**config.mk**
```make
export PLATFORM = ihp-sg13g2
export DESIGN_NAME = gmii_tx_framer
export DESIGN_NICKNAME = d
export VERILOG_FILES = /design/src/rtl/gmii_tx_framer.sv
export SDC_FILE = /design/constraint.sdc
export NUM_CORES = 1
export LEC_CHECK = 0
export ABC_AREA = 1
export BUFFER_PORTS_ARGS = -buffer_cell sg13g2_buf_2
export CORE_MARGIN = 20
export CORE_UTILIZATION = 46
export DETAILED_ROUTE_END_ITERATION = 8
export GPL_TIMING_DRIVEN = 0
export PLACE_DENSITY = 0.76
export SYNTH_ARGS = -nofsm -noshare
export SYNTH_HDL_FRONTEND = slang
export SYNTH_SLANG_ARGS = --single-unit
```
**constraint.sdc**
```tcl
create_clock -name clk -period 3.4 [get_ports clk]
set_clock_uncertainty 0.1 [all_clocks]
set_input_delay 0.68 -clock clk [delete_from_list [all_inputs] [get_ports clk]]
set_output_delay 0.68 -clock clk [all_outputs]
set_load 0.01 [all_outputs]
```
**src/rtl/gmii_tx_framer.sv**
```systemverilog
// gmii_tx_framer: serialises 32-bit IP words into Ethernet II GMII frames; optional stats via GMII_TX_STATS_EN
module gmii_tx_framer #(
  parameter int          DATA_WIDTH  = 32,
  parameter int          IFG_BYTES   = 12,
  parameter int          MIN_PAYLOAD = 46,
  parameter int          MAX_PAYLOAD = 1500,
  parameter logic [15:0] ETHERTYPE   = 16'h0800
) (
  input  logic                  clk,
  input  logic                  rst,
  input  logic [DATA_WIDTH-1:0] mac_data,
  input  logic [15:0]           mac_len,
  input  logic                  mac_valid,
  output logic                  mac_ready,
  input  logic [47:0]           dst_mac,
  input  logic [47:0]           src_mac,
  output logic [7:0]            gmii_txd,
  output logic                  gmii_tx_en,
  output logic                  gmii_tx_er,
  output logic                  frame_done,
  output logic                  len_err,
  output logic                  underrun
`ifdef GMII_TX_STATS_EN
  ,
  output logic [31:0]           tx_frame_count,
  output logic [31:0]           tx_byte_count
`endif
);
  typedef enum logic [3:0] {IDLE, PREAMBLE, SFD, HEADER, PAYLOAD, PAD, FCS, IFG, DRAIN} state_t;
  state_t state_q, state_d;
  logic [15:0] len_q, len_d, pay_q, pay_d, wc_q, wc_d, wc_nx, nw;
  logic [47:0] dst_q, dst_d, src_q, src_d;
  logic [7:0] cnt_q, cnt_d;
  logic [31:0] sr_q, sr_d, crc_q, crc_d, fsh;
  logic [1:0] sr_n_q, sr_n_d;
  logic [16:0] len3;
  logic [111:0] hsh;
  logic open, start, bad, need, take, acc, last_pay;

  function automatic logic [31:0] crc8(input logic [31:0] c, input logic [7:0] b);
    logic [31:0] r;
    r = c ^ {24'h0, b};
    for (int i = 0; i < 8; i++) r = r[0] ? (r >> 1) ^ 32'hEDB88320 : r >> 1;
    return r;
  endfunction

  // the last IFG cycle may already accept the next packet so the gap is exactly IFG_BYTES
  assign open     = state_q == IDLE || (state_q == IFG && cnt_q == 8'(IFG_BYTES - 1));
  assign bad      = mac_len == 16'd0 || mac_len > 16'(MAX_PAYLOAD);
  assign start    = open && mac_valid;
  assign need     = state_q == PAYLOAD && sr_n_q == 2'd0;
  assign take     = need && mac_valid;
  assign acc      = mac_valid && mac_ready;
  assign wc_nx    = wc_q + {15'd0, acc};
  assign len3     = {1'b0, len_q} + 17'd3;
  assign nw       = {1'b0, len3[16:2]};
  assign last_pay = pay_q == len_q - 16'd1;
  assign hsh      = {dst_q, src_q, ETHERTYPE} << {cnt_q[3:0], 3'b000};
  assign fsh      = ~crc_q >> {cnt_q[1:0], 3'b000};

  // state register
  always_ff @(posedge clk)
    if (rst) state_q <= IDLE;
    else state_q <= state_d;

  // next-state logic
  always_comb begin
    state_d = state_q;
    case (state_q)
      IDLE, IFG: if (open) state_d = !mac_valid ? IDLE : bad ? DRAIN : PREAMBLE;
      PREAMBLE:  if (cnt_q == 8'd6) state_d = SFD;
      SFD:       state_d = HEADER;
      HEADER:    if (cnt_q == 8'd13) state_d = PAYLOAD;
      PAYLOAD:   state_d = (need && !mac_valid) ? DRAIN : !last_pay ? PAYLOAD : len_q < 16'(MIN_PAYLOAD) ? PAD : FCS;
      PAD:       if (pay_q == 16'(MIN_PAYLOAD - 1)) state_d = FCS;
      FCS:       if (cnt_q == 8'd3) state_d = IFG;
      DRAIN:     if (wc_nx == nw) state_d = IFG;
      default:   state_d = IDLE;
    endcase
  end

  // outputs; the first byte of a new word bypasses the shift register
  always_comb begin
    mac_ready  = need || (state_q == DRAIN && wc_q != nw);
    gmii_tx_en = state_q inside {PREAMBLE, SFD, HEADER, PAYLOAD, PAD, FCS};
    gmii_txd   = state_q == PREAMBLE ? 8'h55 :
                 state_q == SFD      ? 8'hD5 :
                 state_q == HEADER   ? hsh[111:104] :
                 state_q == PAYLOAD  ? (need ? (mac_valid ? mac_data[DATA_WIDTH-1 -: 8] : 8'h00) : sr_q[31:24]) :
                 state_q == FCS      ? fsh[7:0] : 8'h00;
    gmii_tx_er = need && !mac_valid;
    underrun   = need && !mac_valid;
    frame_done = state_q == FCS && cnt_q == 8'd3;
    len_err    = start && bad;
  end

  // datapath next values
  always_comb begin
    cnt_d  = state_d != state_q ? 8'd0 : cnt_q + 8'd1;
    pay_d  = (state_q == PAYLOAD || state_q == PAD) ? pay_q + 16'd1 : 16'd0;
    wc_d   = start ? 16'd0 : wc_nx;
    sr_d   = take ? {mac_data[DATA_WIDTH-9:0], 8'h00} : sr_q << 8;
    sr_n_d = start ? 2'd0 : take ? 2'd3 : sr_n_q - {1'b0, sr_n_q != 2'd0};
    len_d  = start ? mac_len : len_q;
    dst_d  = start ? dst_mac : dst_q;
    src_d  = start ? src_mac : src_q;
    crc_d  = start ? 32'hFFFFFFFF : (state_q inside {HEADER, PAYLOAD, PAD}) ? crc8(crc_q, gmii_txd) : crc_q;
  end

  // datapath registers
  always_ff @(posedge clk)
    if (rst) begin
      cnt_q  <= '0;
      pay_q  <= '0;
      wc_q   <= '0;
      sr_q   <= '0;
      sr_n_q <= '0;
      len_q  <= '0;
      dst_q  <= '0;
      src_q  <= '0;
      crc_q  <= 32'hFFFFFFFF;
    end else begin
      cnt_q  <= cnt_d;
      pay_q  <= pay_d;
      wc_q   <= wc_d;
      sr_q   <= sr_d;
      sr_n_q <= sr_n_d;
      len_q  <= len_d;
      dst_q  <= dst_d;
      src_q  <= src_d;
      crc_q  <= crc_d;
    end

`ifdef GMII_TX_STATS_EN
  logic [31:0] tx_frame_count_q, tx_frame_count_d, tx_byte_count_q, tx_byte_count_d;

  // completed frames and their header+payload+pad+FCS bytes
  always_comb begin
    tx_frame_count_d = tx_frame_count_q + {31'd0, frame_done};
    tx_byte_count_d  = tx_byte_count_q + (frame_done ? 32'd18 + {16'd0, len_q < 16'(MIN_PAYLOAD) ? 16'(MIN_PAYLOAD) : len_q} : 32'd0);
  end

  // statistics registers
  always_ff @(posedge clk)
    if (rst) begin
      tx_frame_count_q <= '0;
      tx_byte_count_q  <= '0;
    end else begin
      tx_frame_count_q <= tx_frame_count_d;
      tx_byte_count_q  <= tx_byte_count_d;
    end

  assign tx_frame_count = tx_frame_count_q;
  assign tx_byte_count  = tx_byte_count_q;
`endif
endmodule

```
---- Word-level counts from Yosys, hierarchy flattened ----
Index checks and enable logic that the tools add are counted.
word-level totals
  bits in registers ....................... 222
  bits of input ports ..................... 147
  output and inout port bits .............. 14
  logic and storage cells ................. 101
cells by class
  add/sub/neg operators ................... 6
  order comparisons ....................... 2
  eq/ne operators ......................... 17
  shifts and indexed selects .............. 2
  muxes and demuxes ....................... 29
  bitwise logic cells ..................... 11
  reduce and logical (&&, ||, !) cells .... 24
operator list
  operator                                              count
  2-to-1 mux 32 bit                                     9
  NOT 13 -> 14 bit                                      8
  << shifter 112 x 7 -> 112 bit                         1
  2-to-1 mux 8 bit                                      7
  2-to-1 mux 4 bit                                      9
  NOT 32 bit                                            1
  case mux 4 bit (8 select lines)                       1
  right shift 32 x 5 -> 8 bit                           1
  XOR 32 x 8 -> 32 bit                                  1
  adder 16 x 2 -> 17 bit, second input constant         1
  adder 16 x 1 -> 16 bit                                1
  adder 16 x 1 -> 16 bit, second input constant         1
  equality test 16 x 15 -> 1 bit                        1
  equality test 16 bit                                  1
  equality test 16 x 6 -> 1 bit, second input constant  1
  equality test 4 x 3 -> 1 bit, second input constant   4
  equality test 8 x 4 -> 1 bit, second input constant   2
  > comparator 16 x 11 -> 1 bit, second input constant  1
  logical NOT 16 bit                                    1
  < comparator 16 x 6 -> 1 bit, second input constant   1
  inequality test 16 x 15 -> 1 bit                      1
  subtractor 16 x 1 -> 16 bit, second input constant    1
  logical AND 1 bit                                     9
  adder 8 x 1 -> 8 bit, second input constant           1
  other kinds (17)                                      26

---- Longest topological paths before layout ----
Gate-level depths: netlist (run 1).
  depth after elaboration ................. 24
  mapped depth ............................ 41
  mapped depth without buffers ............ 40

---- Worst setup path before layout (run 1) ----
No wires, ideal clock.
  kind .................................... register to register
  from .................................... register len_q[3]
  to ...................................... register cnt_q[1]
  setup time .............................. 130 ps
  arrival time ............................ 3377 ps
  data required time ...................... 3170 ps
  setup slack ............................. -208 ps
  cell stages (with the launch flop) ...... 33
  buffers on the path ..................... 3
  period minus slack after synthesis ...... 3608 ps
  cell sequence ........................... dfrbpq_1 > inv_4 > nor3_2 > nand4_1 > buf_4 > nor3_2 > nand3_1 > nor2_2 > nand2_1 > nand2_1 > nand2_1 > xnor2_1 > nor2_1 > nand3_1 > nand2_1 > nand2_2 > nand4_1 > nor3_2 > nand4_1 > buf_4 > nor3_2 > nand3_1 > nor3_1 > nand3_1 > xnor2_1 > nand2_1 > nor2_2 > nand3_1 > buf_4 > nand2_2 > xnor2_1 > nand2_2 > nor3_2
between the ends
  longest elaborated chain between the ends .. 11
  elaborated cells between the ends (all ways) .. 17
  those cells by class .................... add/sub: 3; order compare: 1; eq/ne: 4; mux: 5; reduce/logical: 4
ends and longest elaborated chain
  element                           RTL line  source
  start: declaration                31        logic [15:0] len_q, len_d, pay_q, pay_d, wc_q, wc_d, wc_nx, nw;
  start signal: assignment          128       len_q <= len_d;
  adder 16 x 2 -> 17 bit            55        assign len3 = {1'b0, len_q} + 17'd3;
  inequality test 16 x 15 -> 1 bit  84        mac_ready = need || (state_q == DRAIN && wc_q != nw);
  logical AND 1 bit                 84
  logical OR 1 bit                  84
  named net mac_ready               14        output logic mac_ready,
  logical AND 1 bit                 53        assign acc = mac_valid && mac_ready;
  adder 16 x 1 -> 16 bit            54        assign wc_nx = wc_q + {15'd0, acc};
  equality test 16 x 15 -> 1 bit    77        DRAIN: if (wc_nx == nw) state_d = IFG;
  2-to-1 mux 4 bit                  77
  case mux 4 bit (8 select lines)   69        case (state_q)
  inequality test 4 bit             99        cnt_d = state_d != state_q ? 8'd0 : cnt_q + 8'd1;
  OR reduction 2 bit (no line)      -
  end signal: assignment            123       cnt_q <= cnt_d;
  end: declaration                  33        logic [7:0] cnt_q, cnt_d;
The timed path passes the listed nets, and every way through them passes these cells.
A chain may end at the register's enable or synchronous reset.

---- Worst setup path in the final report (run 1) ----
  from .................................... register len_q[3]
  to ...................................... register cnt_q[3]
between the ends
  longest elaborated chain between the ends .. 11
  elaborated cells between the ends (all ways) .. 17
  those cells by class .................... add/sub: 3; order compare: 1; eq/ne: 4; mux: 5; reduce/logical: 4
ends and longest elaborated chain
  element                            RTL line
  adder 16 x 2 -> 17 bit             55
  inequality test 16 x 15 -> 1 bit   84
  logical AND 1 bit                  84
  logical OR 1 bit                   84
  logical AND 1 bit                  53
  adder 16 x 1 -> 16 bit             54
  equality test 16 x 15 -> 1 bit     77
  2-to-1 mux 4 bit                   77
  case mux 4 bit (8 select lines) *  69
  inequality test 4 bit *            99
  OR reduction 2 bit (no line) *     -
Mark *: on every way between the ends. The rest lies on a longest branch, timed or not.

==> results.py, run 1 <==
metrics = {
    "yosys": {
        "synth_area_leaders": "sg13g2_dfrbpq_1 (48%), sg13g2_a21oi_1 (7.9%), sg13g2_o21ai_1 (7.2%)",
        "share_of_synthesized_cell_area_in_and_or_nand_and_nor_gates_pct": 17.2,
        "synth_seq_cells": 214,
        "post_synth_instance_area_mm2": 0.0218,
        "netlist_instances": 1517,
        "synth_seq_area_share_pct": 48.1,
        "dominant_combinational_cell_family_by_area_after_synthesis": "compound AO/OA/AOI/OAI gates",
        "fraction_of_synthesized_area_in_multiplexers_pct": 0,
        "yosys.area.top_type": "sg13g2_dfrbpq_1",
        "synth-xor-area-share_pct": 6.79,
        "yosys.area.top_type_share_pct": 48.1,
        "syn_area_per_cell_um2": 14.4,
        "ys_warn_count": 1,
        "count_of_cell_types_in_the_netlist": 30,
        "synth_compound_area_share_pct": 18.9,
    },
    "drt": {
        "drt_pre_antenna_iters": 4,
        "drt-initial-drc-count": 786,
        "vias": 12100,
        "finalWirelength_mm": 56.3,
        "ant_nets": 0,
        "route.detailed.vias_per_inst": 5.81,
        "route.detailed.drc": 0,
        "detail_route.wl_per_cell_um": 27.1,
    },
    "timing": {
        "rsz0062_at_grt": "yes",
        "timing.slew.headroom_pct": 84.9,
        "setup_viol_count_final": 12,
        "fmaxAchievable_mhz": 255,
        "max_slew.worst_pin.slew_ns": 0.378,
        "period_share_pct": 116,
        "hold_slack_ns": 0.189,
        "worst_slack_ns": -0.527,
        "fanout_violations": 0,
        "final_max_slew_viol_count": 0,
        "report.final.hold_viol_count": 0,
        "layout_min_cycle_time_ns": 3.93,
    },
    "cells_and_area": {
        "final_layout_size_suffix_gt1_share_pct": 13.2,
        "finalNonFillerCells": 2079,
        "layout.core_utilization_pct": 59.8,
        "final.fill_count": 2549,
        "fin_nets": 2226,
        "antenna-diode-count": 0,
        "area.growth.synth_to_final_pct": 26.2,
    },
    "global_route": {
        "first_global_vias": 11900,
        "grt_pass1_wl_mm": 83.7,
        "grt_max_degree": 9,
        "grt-busiest-layer": "Metal2",
        "grt_ovf": 0,
        "use_metal3_pct": 17.3,
        "globalRoutemetal4Util_pct": 0.545,
        "grt_util_all_layers_pct": 11.0,
        "grt_antenna_before_repair": 0,
        "gr_util_metal2_pct": 27.1,
    },
    "power": {
        "ir_worst_vdd_v": 0.00900,
        "cellLeakagePower_nw": 1280,
        "power_per_cell_area_mw_per_mm2": 253,
    },
    "worst_hold_path": {
        "hold_path_class": "reg2reg",
    },
    "worst_setup_path": {
        "cp-end-kind": "flip-flop",
        "timing.critical_path.required_ns": 3.47,
        "crit_type": "reg2reg",
        "critPathMaxStageDelay_ns": 0.20,
        "worstPathMaxFanout": 5,
        "cp.arrival_ns": 4.00,
        "worst_path_dominant_cell_family": "simple AND/OR/NAND/NOR gates",
        "start_kind": "flip-flop",
        "cp.buffers_inverters": 8,
        "cell_type_with_the_highest_occurrence_count_on_the_critical_path": "sg13g2_nand2_1",
        "slowest_stage": "sg13g2_dfrbpq_2",
    },
    "clock_tree": {
        "clock_sinks": 214,
        "number_of_clock_buffers_inserted_by_tritoncts": 32,
        "cts_htree_levels": 2,
        "max-clock-path-buffers": 3,
        "insertion_delay_ns": 0.31,
        "cts_root_buffer": "sg13g2_buf_8",
        "cts_tree": "built",
        "clk_pin_slew_ns": 0.03,
        "cts_hold_repair.buffers": 0,
    },
    "placement": {
        "placedCellCount": 1960,
        "detailedPlacementHpwl_mm": 44.8,
        "place.port_buffers": 158,
        "gp_routability_congestion": 0.549,
    },
    "status": {
        "violations": "setup timing",
        "outcome": "finished, violations left",
    },
    "floorplanning": {
        "dieWidth_um": 258,
        "rows": 56,
        "initial_core_util_pct": 47.4,
        "top_level_i_o_count": 161,
        "die_height_um": 258,
        "total_die_area_mm2": 0.0664,
        "coreArea_mm2": 0.0460,
        "tap-cell-count": 0,
    },
    "flow_run": {
        "max_cap_viol_count": 0,
    },
}
==> stage by stage <==
stage	power [mW]	setup WS [ns]	setup TNS [ns]	instance area, um2
final	6.98	-0.527	-4.72	27500
after global routing	7.19	-0.846	-8.66	27500
after CTS	6.91	-0.316	-2.63	27300
after global placement	4.74	-0.793	-8.35	24800
after floorplan	4.41	-0.183	-1.46	23400
after detailed placement	4.86	-0.859	-10.02	25300
==> flip-flops by register name, indices dropped and copies added (netlist names) <==
register  flops
cnt_q         8
crc_q        32
dst_q        48
len_q        16
pay_q        16
sr_n_q        2
sr_q         24
src_q        48
state_q       4
wc_q         16
==> final timing paths <==
kind	end	slack, ns	from	depth (start not counted)
setup / recovery	cnt_q[3]	-0.53	len_q[3]	39
hold / removal	dst_q[1]	0.19	dst_q[1]	2
setup reg to reg	cnt_q[3]	-0.53	len_q[3]	39
hold reg to reg	dst_q[1]	0.19	dst_q[1]	2
==> routing by layer <==
| metal | up-vias | wire, um |
|---|---|---|
| Metal5 | - | 93 |
| Metal4 | 6 | 3490 |
| Metal3 | 477 | 24400 |
| Metal2 | 5494 | 28300 |
| Metal1 | 6099 | - |
==> layout make-up <==
cell class              count  area, um2  share of cell area [%]
plain buffers              88        668                    2.42
clock buffers              33       1390                    5.04
clock inverters             1       7.26                  0.0264
inverters                 234       1290                    4.67
multi-input cells         978       9460                    34.4
flip-flops and latches    214      10500                    38.1
tie cells                 214       1550                    5.64
repair buffers            317       2680                    9.74
==> Yosys cell counts <==
master,instances
sg13g2_inv_1,232
sg13g2_dfrbpq_1,214
sg13g2_a21oi_1,190
sg13g2_o21ai_1,172
sg13g2_nand2_1,139
sg13g2_nor2_1,93
sg13g2_xnor2_1,85
sg13g2_buf_1,84
sg13g2_a22oi_1,70
sg13g2_nand3_1,60
sg13g2_nor3_1,45
sg13g2_nand4_1,17
sg13g2_xor2_1,17
sg13g2_nor2b_1,14
sg13g2_nor3_2,14
sg13g2_nor4_1,14
sg13g2_nand2b_1,13
sg13g2_or2_1,8
sg13g2_nand2_2,6
sg13g2_and2_1,5
sg13g2_a21o_1,4
sg13g2_nand3b_1,4
sg13g2_nor2_2,4
sg13g2_buf_2,3
sg13g2_buf_4,3
sg13g2_a221oi_1,2
sg13g2_inv_4,2
sg13g2_and3_1,1
sg13g2_and4_1,1
sg13g2_tiehi,1
==> layout by cell type (no fill, tap or decap), types with 19 or more instances in the layout <==
master / Yosys / routed
sg13g2_a22oi_1: 70 / 70
sg13g2_buf_16: 0 / 28
sg13g2_nand2_1: 139 / 126
sg13g2_buf_2: 3 / 175
sg13g2_nor2_1: 93 / 83
sg13g2_xnor2_1: 85 / 85
sg13g2_tiehi: 1 / 214
sg13g2_o21ai_1: 172 / 172
sg13g2_nor3_1: 45 / 43
sg13g2_a21oi_1: 190 / 189
sg13g2_nand2_2: 6 / 19
sg13g2_nand3_1: 60 / 60
sg13g2_inv_1: 232 / 231
sg13g2_buf_1: 84 / 222
sg13g2_dfrbpq_1: 214 / 210
==> power breakdown <==
| group | internal [mW] | switching, mW | total (mW) |
|---|---|---|---|
| registers | 3.64 | 0.0838 | 3.73 |
| logic | 0.420 | 0.798 | 1.22 |
| clock network | 1.30 | 0.732 | 2.03 |
| total | 5.36 | 1.61 | 6.98 |
==> cell families after synthesis <==
kind of cell    Yosys count
compound gates          438
xor+xnor                102
buf+inv                 324
flops                   214
other cells               1
simple gates            438
==> what timing repair did <==
action / in CTS / in global routing
gates cloned: 0 / 0
hold endpoints to repair: 0 / 0
endpoints found under the setup margin: 28 / 40
gates resized for setup: 14 / 27
setup buffers: 68 / 25
pin swaps: 26 / 40
==> worst register-to-register path: cells and delay by family (launching register included) <==
kind / cells / stage delay [ns]
DFF: 1 / 0.20
AOI/OAI and AO/OA: 1 / 0.09
buffers and inverters: 8 / 0.77
and+or+nand+nor: 30 / 2.63
No activity file was read; power rests on OpenSTA's default activity.
==> inputs of run 2 (changes only) <==
- CORE_MARGIN: 20 -> 24
- SKIP_CTS_REPAIR_TIMING: not set -> 1
==> results.py, run 2 (synthesis gave the netlist of run 1 again) <==
metrics = {
    "status": {
        "outcome": "finished, violations left",
        "violations": "setup timing",
    },
    "global_route": {
        "globalRoutemetal4Util_pct": 0.222,
        "grt_max_degree": 9,
        "grt-busiest-layer": "Metal2",
        "grt_antenna_before_repair": 0,
        "first_global_vias": 11400,
        "grt_pass1_wl_mm": 80.7,
        "use_metal3_pct": 16.0,
        "grt_util_all_layers_pct": 9.98,
        "grt_ovf": 0,
        "gr_util_metal2_pct": 24.6,
    },
    "drt": {
        "detail_route.wl_per_cell_um": 26.9,
        "detail_route.wirelength.metal2_mm": 27.0,
        "route.detailed.vias_per_inst": 5.83,
        "wl_metal4_mm": 3.95,
        "ant_nets": 0,
        "route.detailed.drc": 0,
        "drt_pre_antenna_iters": 5,
        "vias": 11900,
        "drt-initial-drc-count": 853,
        "wl_metal3_mm": 24.1,
        "finalWirelength_mm": 55.1,
    },
    "timing": {
        "max_slew.worst_pin.slew_ns": 0.368,
        "fanout_violations": 0,
        "report.final.hold_viol_count": 0,
        "layout_min_cycle_time_ns": 4.13,
        "rsz0062_at_grt": "yes",
        "final_max_slew_viol_count": 0,
        "fmaxAchievable_mhz": 242,
        "period_share_pct": 121,
        "setup_viol_count_final": 13,
        "worst_slack_ns": -0.726,
        "tns_ns": -7.43,
        "timing.slew.headroom_pct": 85.3,
    },
    "floorplanning": {
        "total_die_area_mm2": 0.0706,
        "coreArea_mm2": 0.0460,
        "dieWidth_um": 266,
        "rows": 56,
        "tap-cell-count": 0,
        "initial_core_util_pct": 47.4,
        "top_level_i_o_count": 161,
        "die_height_um": 266,
    },
    "cells_and_area": {
        "summed_area_of_non_filler_cells_in_the_final_layout_mm2": 0.0272,
        "final_layout_size_suffix_gt1_share_pct": 12.7,
        "antenna-diode-count": 0,
        "multi_input_area_mm2": 0.00942,
        "largestRegisters": "dst_q (48), src_q (48), crc_q (32)",
        "seqCellArea_mm2": 0.0105,
        "most_frequent_standard_cell_in_the_layout_excluding_fill_and_tap_cells": "sg13g2_inv_1",
        "leading_cell_types_in_the_layout_fill_and_taps_excluded": "sg13g2_inv_1 (232), sg13g2_tiehi (214), sg13g2_dfrbpq_1 (210)",
        "area.growth.synth_to_final_pct": 24.7,
        "final.fill_count": 2512,
        "fin_nets": 2192,
    },
    "worst_setup_path": {
        "crit_type": "reg2reg",
        "slowest_stage": "sg13g2_nand3_1",
        "cell_type_with_the_highest_occurrence_count_on_the_critical_path": "sg13g2_nand2_1",
        "timing.critical_path.required_ns": 3.48,
        "critPathMaxStageDelay_ns": 0.25,
        "start_kind": "flip-flop",
        "cp-end-kind": "flip-flop",
        "worstPathMaxFanout": 8,
        "cp.arrival_ns": 4.21,
    },
    "clock_tree": {
        "cts_htree_levels": 2,
        "number_of_clock_buffers_inserted_by_tritoncts": 32,
        "insertion_delay_ns": 0.31,
        "clk_pin_slew_ns": 0.03,
        "max-clock-path-buffers": 3,
        "clock_sinks": 214,
        "cts_root_buffer": "sg13g2_buf_8",
        "cts_tree": "built",
    },
    "placement": {
        "dpl-instance-area_mm2": 0.0253,
        "gp_routability_congestion": 0.536,
        "place.port_buffers": 158,
        "detailedPlacementHpwl_mm": 44.6,
    },
    "power": {
        "switchingPower_mw": 1.58,
        "cellLeakagePower_nw": 1310,
        "power.sequential.fraction_pct": 53.8,
        "fraction_of_power_consumed_by_the_clock_network_pct": 29.3,
        "internal-power_mw": 5.35,
        "ir_worst_vdd_v": 0.0128,
        "fraction_of_power_spent_switching_nets_pct": 22.7,
        "power_per_cell_area_mw_per_mm2": 255,
        "power.combinational.fraction_pct": 17.0,
    },
    "flow_run": {
        "max_cap_viol_count": 0,
    },
    "worst_hold_path": {
        "hold_path_class": "reg2reg",
    },
}
## run 2: path summary, 6_finish.rpt
check,slack [ns],start,depth (start not counted),to
max,-0.73,len_q[1],37,cnt_q[5]
min,0.19,dst_q[44],2,dst_q[44]
max reg2reg,-0.73,len_q[1],37,cnt_q[5]
min reg2reg,0.19,dst_q[44],2,dst_q[44]
## run 2: power groups by stage
stage	Sequential [mW]	Clock, mW	Combinational [mW]
after global placement	3.74	0	1.00
after global routing	3.74	2.12	1.30
after CTS	3.72	2.04	1.11
final	3.72	2.03	1.17
after floorplan	3.72	0	0.692
after detailed placement	3.75	0	1.10
## run 2: critical path, delay by kind of cell (launching register included)
family                 cells  cell delay, ns
XOR/XNOR                   1            0.13
buffers and inverters      5            0.57
flip-flops                 1            0.20
AO/OA/AOI/OAI              1            0.08
AND/OR/NAND/NOR           30            2.94
## run 2: area by class of cell
type	count	area share [%]
clock inverters	1	0.0267
multi-input cells	978	34.6
tie cells	214	5.71
clock buffers	33	5.10
repair buffers	281	8.76
inverters	234	4.72
flip-flops and latches	214	38.6
plain buffers	90	2.51
## run 2: per-layer routing
layer / vias to the layer above / part of all wire, %
Metal1: 6034 / -
Metal2: 5324 / 49
Metal3: 566 / 44
Metal4: 5 / 7.2
Metal5: - / 0.018
## run 2: stage by stage
step	std cells	setup slack, ns	total power [mW]	hold slack [ns]	util (%)
floorplan	1730	-0.183	4.41	0.166	-
global placement	1888	-0.797	4.74	0.176	53.9
detailed placement	1960	-0.845	4.85	0.179	55.0
CTS	1994	-0.885	6.87	0.187	58.1
global route	2045	-1.03	7.16	0.195	59.1
finish	2045	-0.726	6.92	0.187	59.1
==> inputs of run 3 (changes only) <==
- RECOVER_POWER: not set -> 50
- SLEW_MARGIN: not set -> 20
==> results.py, run 3 (synthesis gave the netlist of run 1 again) <==
metrics = {
    "global_route": {
        "grt_max_degree": 9,
        "grt_antenna_before_repair": 0,
        "first_global_vias": 11400,
        "grt_pass1_wl_mm": 80.7,
        "grt_util_all_layers_pct": 9.98,
        "grt_ovf": 0,
    },
    "drt": {
        "drt_pre_antenna_iters": 5,
        "detail_route.wl_per_cell_um": 26.9,
        "drt-initial-drc-count": 834,
        "finalWirelength_mm": 55.1,
        "route.detailed.drc": 0,
        "vias": 11900,
        "ant_nets": 0,
        "route.detailed.vias_per_inst": 5.83,
    },
    "worst_setup_path": {
        "cp.buffers_inverters": 5,
        "logic_depth_of_the_worst_path_buffers_included": 37,
        "cp.arrival_ns": 4.21,
        "start_kind": "flip-flop",
        "critPathMaxStageDelay_ns": 0.25,
        "reg2reg_slack_ns": -0.73,
        "crit_path_start": "len_q[1]",
        "worstPathMaxFanout": 8,
        "cell_type_with_the_highest_occurrence_count_on_the_critical_path": "sg13g2_nand2_1",
        "reg2reg_path_depth": 37,
        "crit_type": "reg2reg",
        "r2r-end": "cnt_q[5]",
        "timing.critical_path.required_ns": 3.48,
        "critical_path.endpoint": "cnt_q[5]",
        "slowest_stage": "sg13g2_nand3_1",
        "worst_path_dominant_cell_family": "simple AND/OR/NAND/NOR gates",
        "cp-end-kind": "flip-flop",
        "reg2reg_from": "len_q[1]",
    },
    "floorplanning": {
        "dieWidth_um": 266,
        "top_level_i_o_count": 161,
        "coreArea_mm2": 0.0460,
        "initial_core_util_pct": 47.4,
        "tap-cell-count": 0,
        "rows": 56,
        "total_die_area_mm2": 0.0706,
        "die_height_um": 266,
    },
    "timing": {
        "period_share_pct": 121,
        "rsz0062_at_grt": "yes",
        "report.final.hold_viol_count": 0,
        "worst_slack_ns": -0.728,
        "max_slew.worst_pin.slew_ns": 0.368,
        "layout_min_cycle_time_ns": 4.13,
        "fmaxAchievable_mhz": 242,
        "timing.slew.headroom_pct": 85.3,
        "hold_slack_ns": 0.186,
        "final_max_slew_viol_count": 0,
        "setup_viol_count_final": 13,
        "fanout_violations": 0,
    },
    "placement": {
        "gp_routability_congestion": 0.536,
        "place.port_buffers": 158,
        "placedCellCount": 1960,
        "detailedPlacementHpwl_mm": 44.6,
        "place_worst_setup_slack_ns": -0.845,
    },
    "power": {
        "fraction_of_power_consumed_by_the_clock_network_pct": 29.3,
        "power.sequential.fraction_pct": 53.8,
        "switchingPower_mw": 1.57,
        "internal-power_mw": 5.35,
        "power.combinational.fraction_pct": 17.0,
        "ir_worst_vdd_v": 0.0128,
        "cellLeakagePower_nw": 1310,
        "fraction_of_power_spent_switching_nets_pct": 22.7,
        "power_per_cell_area_mw_per_mm2": 254,
    },
    "clock_tree": {
        "insertion_delay_ns": 0.31,
        "cts_tree": "built",
        "cts_htree_levels": 2,
        "max-clock-path-buffers": 3,
        "clock_sinks": 214,
        "number_of_clock_buffers_inserted_by_tritoncts": 32,
        "cts_root_buffer": "sg13g2_buf_8",
        "clk_pin_slew_ns": 0.03,
    },
    "cells_and_area": {
        "multi_input_area_mm2": 0.00942,
        "seqCellArea_mm2": 0.0105,
        "fin_nets": 2192,
        "leading_cell_types_in_the_layout_fill_and_taps_excluded": "sg13g2_inv_1 (232), sg13g2_tiehi (214), sg13g2_dfrbpq_1 (210)",
        "antenna-diode-count": 0,
        "final_layout_size_suffix_gt1_share_pct": 12.6,
        "most_frequent_standard_cell_in_the_layout_excluding_fill_and_tap_cells": "sg13g2_inv_1",
        "area.growth.synth_to_final_pct": 24.7,
        "largestRegisters": "dst_q (48), src_q (48), crc_q (32)",
        "finalNonFillerCells": 2045,
        "final.fill_count": 2511,
    },
    "status": {
        "violations": "setup timing",
        "outcome": "finished, violations left",
    },
    "worst_hold_path": {
        "hold_path_class": "reg2reg",
    },
    "flow_run": {
        "max_cap_viol_count": 0,
    },
}
## run 3: final cells by class
cell class	count	share of cell area, %
flip-flops and latches	214	38.6
multi-input cells	978	34.6
repair buffers	281	8.75
tie cells	214	5.71
clock buffers	33	5.10
inverters	234	4.72
plain buffers	90	2.51
clock inverters	1	0.0267
## run 3: through the flow
step	TNS, ns	area (um2)	util [%]	power, mW
after floorplan	-1.46	23400	-	4.41
after global placement	-8.38	24800	53.9	4.74
after detailed placement	-9.93	25300	55.0	4.85
after CTS	-10.52	26700	58.1	6.87
after global routing	-11.81	27200	59.1	7.16
final	-7.44	27200	59.1	6.92
## run 3: metal layers
layer | track usage [%] | wire, um
Metal2 | 24.6 | 27000
Metal3 | 16.0 | 24100
Metal4 | 0.222 | 3930
Metal5 | 0 | 10
## run 3: worst register-to-register path: cells and delay by family (launching register included)
| kind | cells | stage delay (ns) |
|---|---|---|
| simple gates | 30 | 2.94 |
| flops | 1 | 0.20 |
| buf+inv | 5 | 0.57 |
| xor+xnor | 1 | 0.13 |
| compound gates | 1 | 0.08 |
## run 3: power by group through the flow
stage	logic [mW]	registers (mW)	clock network, mW
6_report	1.17	3.72	2.03
5_1_grt	1.30	3.74	2.12
4_1_cts	1.11	3.72	2.04
3_5_place_dp	1.10	3.75	0
3_3_place_gp	1.00	3.74	0
2_1_floorplan	0.692	3.72	0
## run 3: worst min-delay path by stage
stage	from	endpoint	slack [ns]	cells after the start
CTS	src_q[45]	src_q[45]	0.19	2
global placement	src_q[46]	src_q[46]	0.18	2
floorplan	dst_q[35]	dst_q[35]	0.17	2
global route	src_q[45]	src_q[45]	0.20	2
finish	src_q[47]	src_q[47]	0.19	2
detailed placement	src_q[44]	src_q[44]	0.18	2
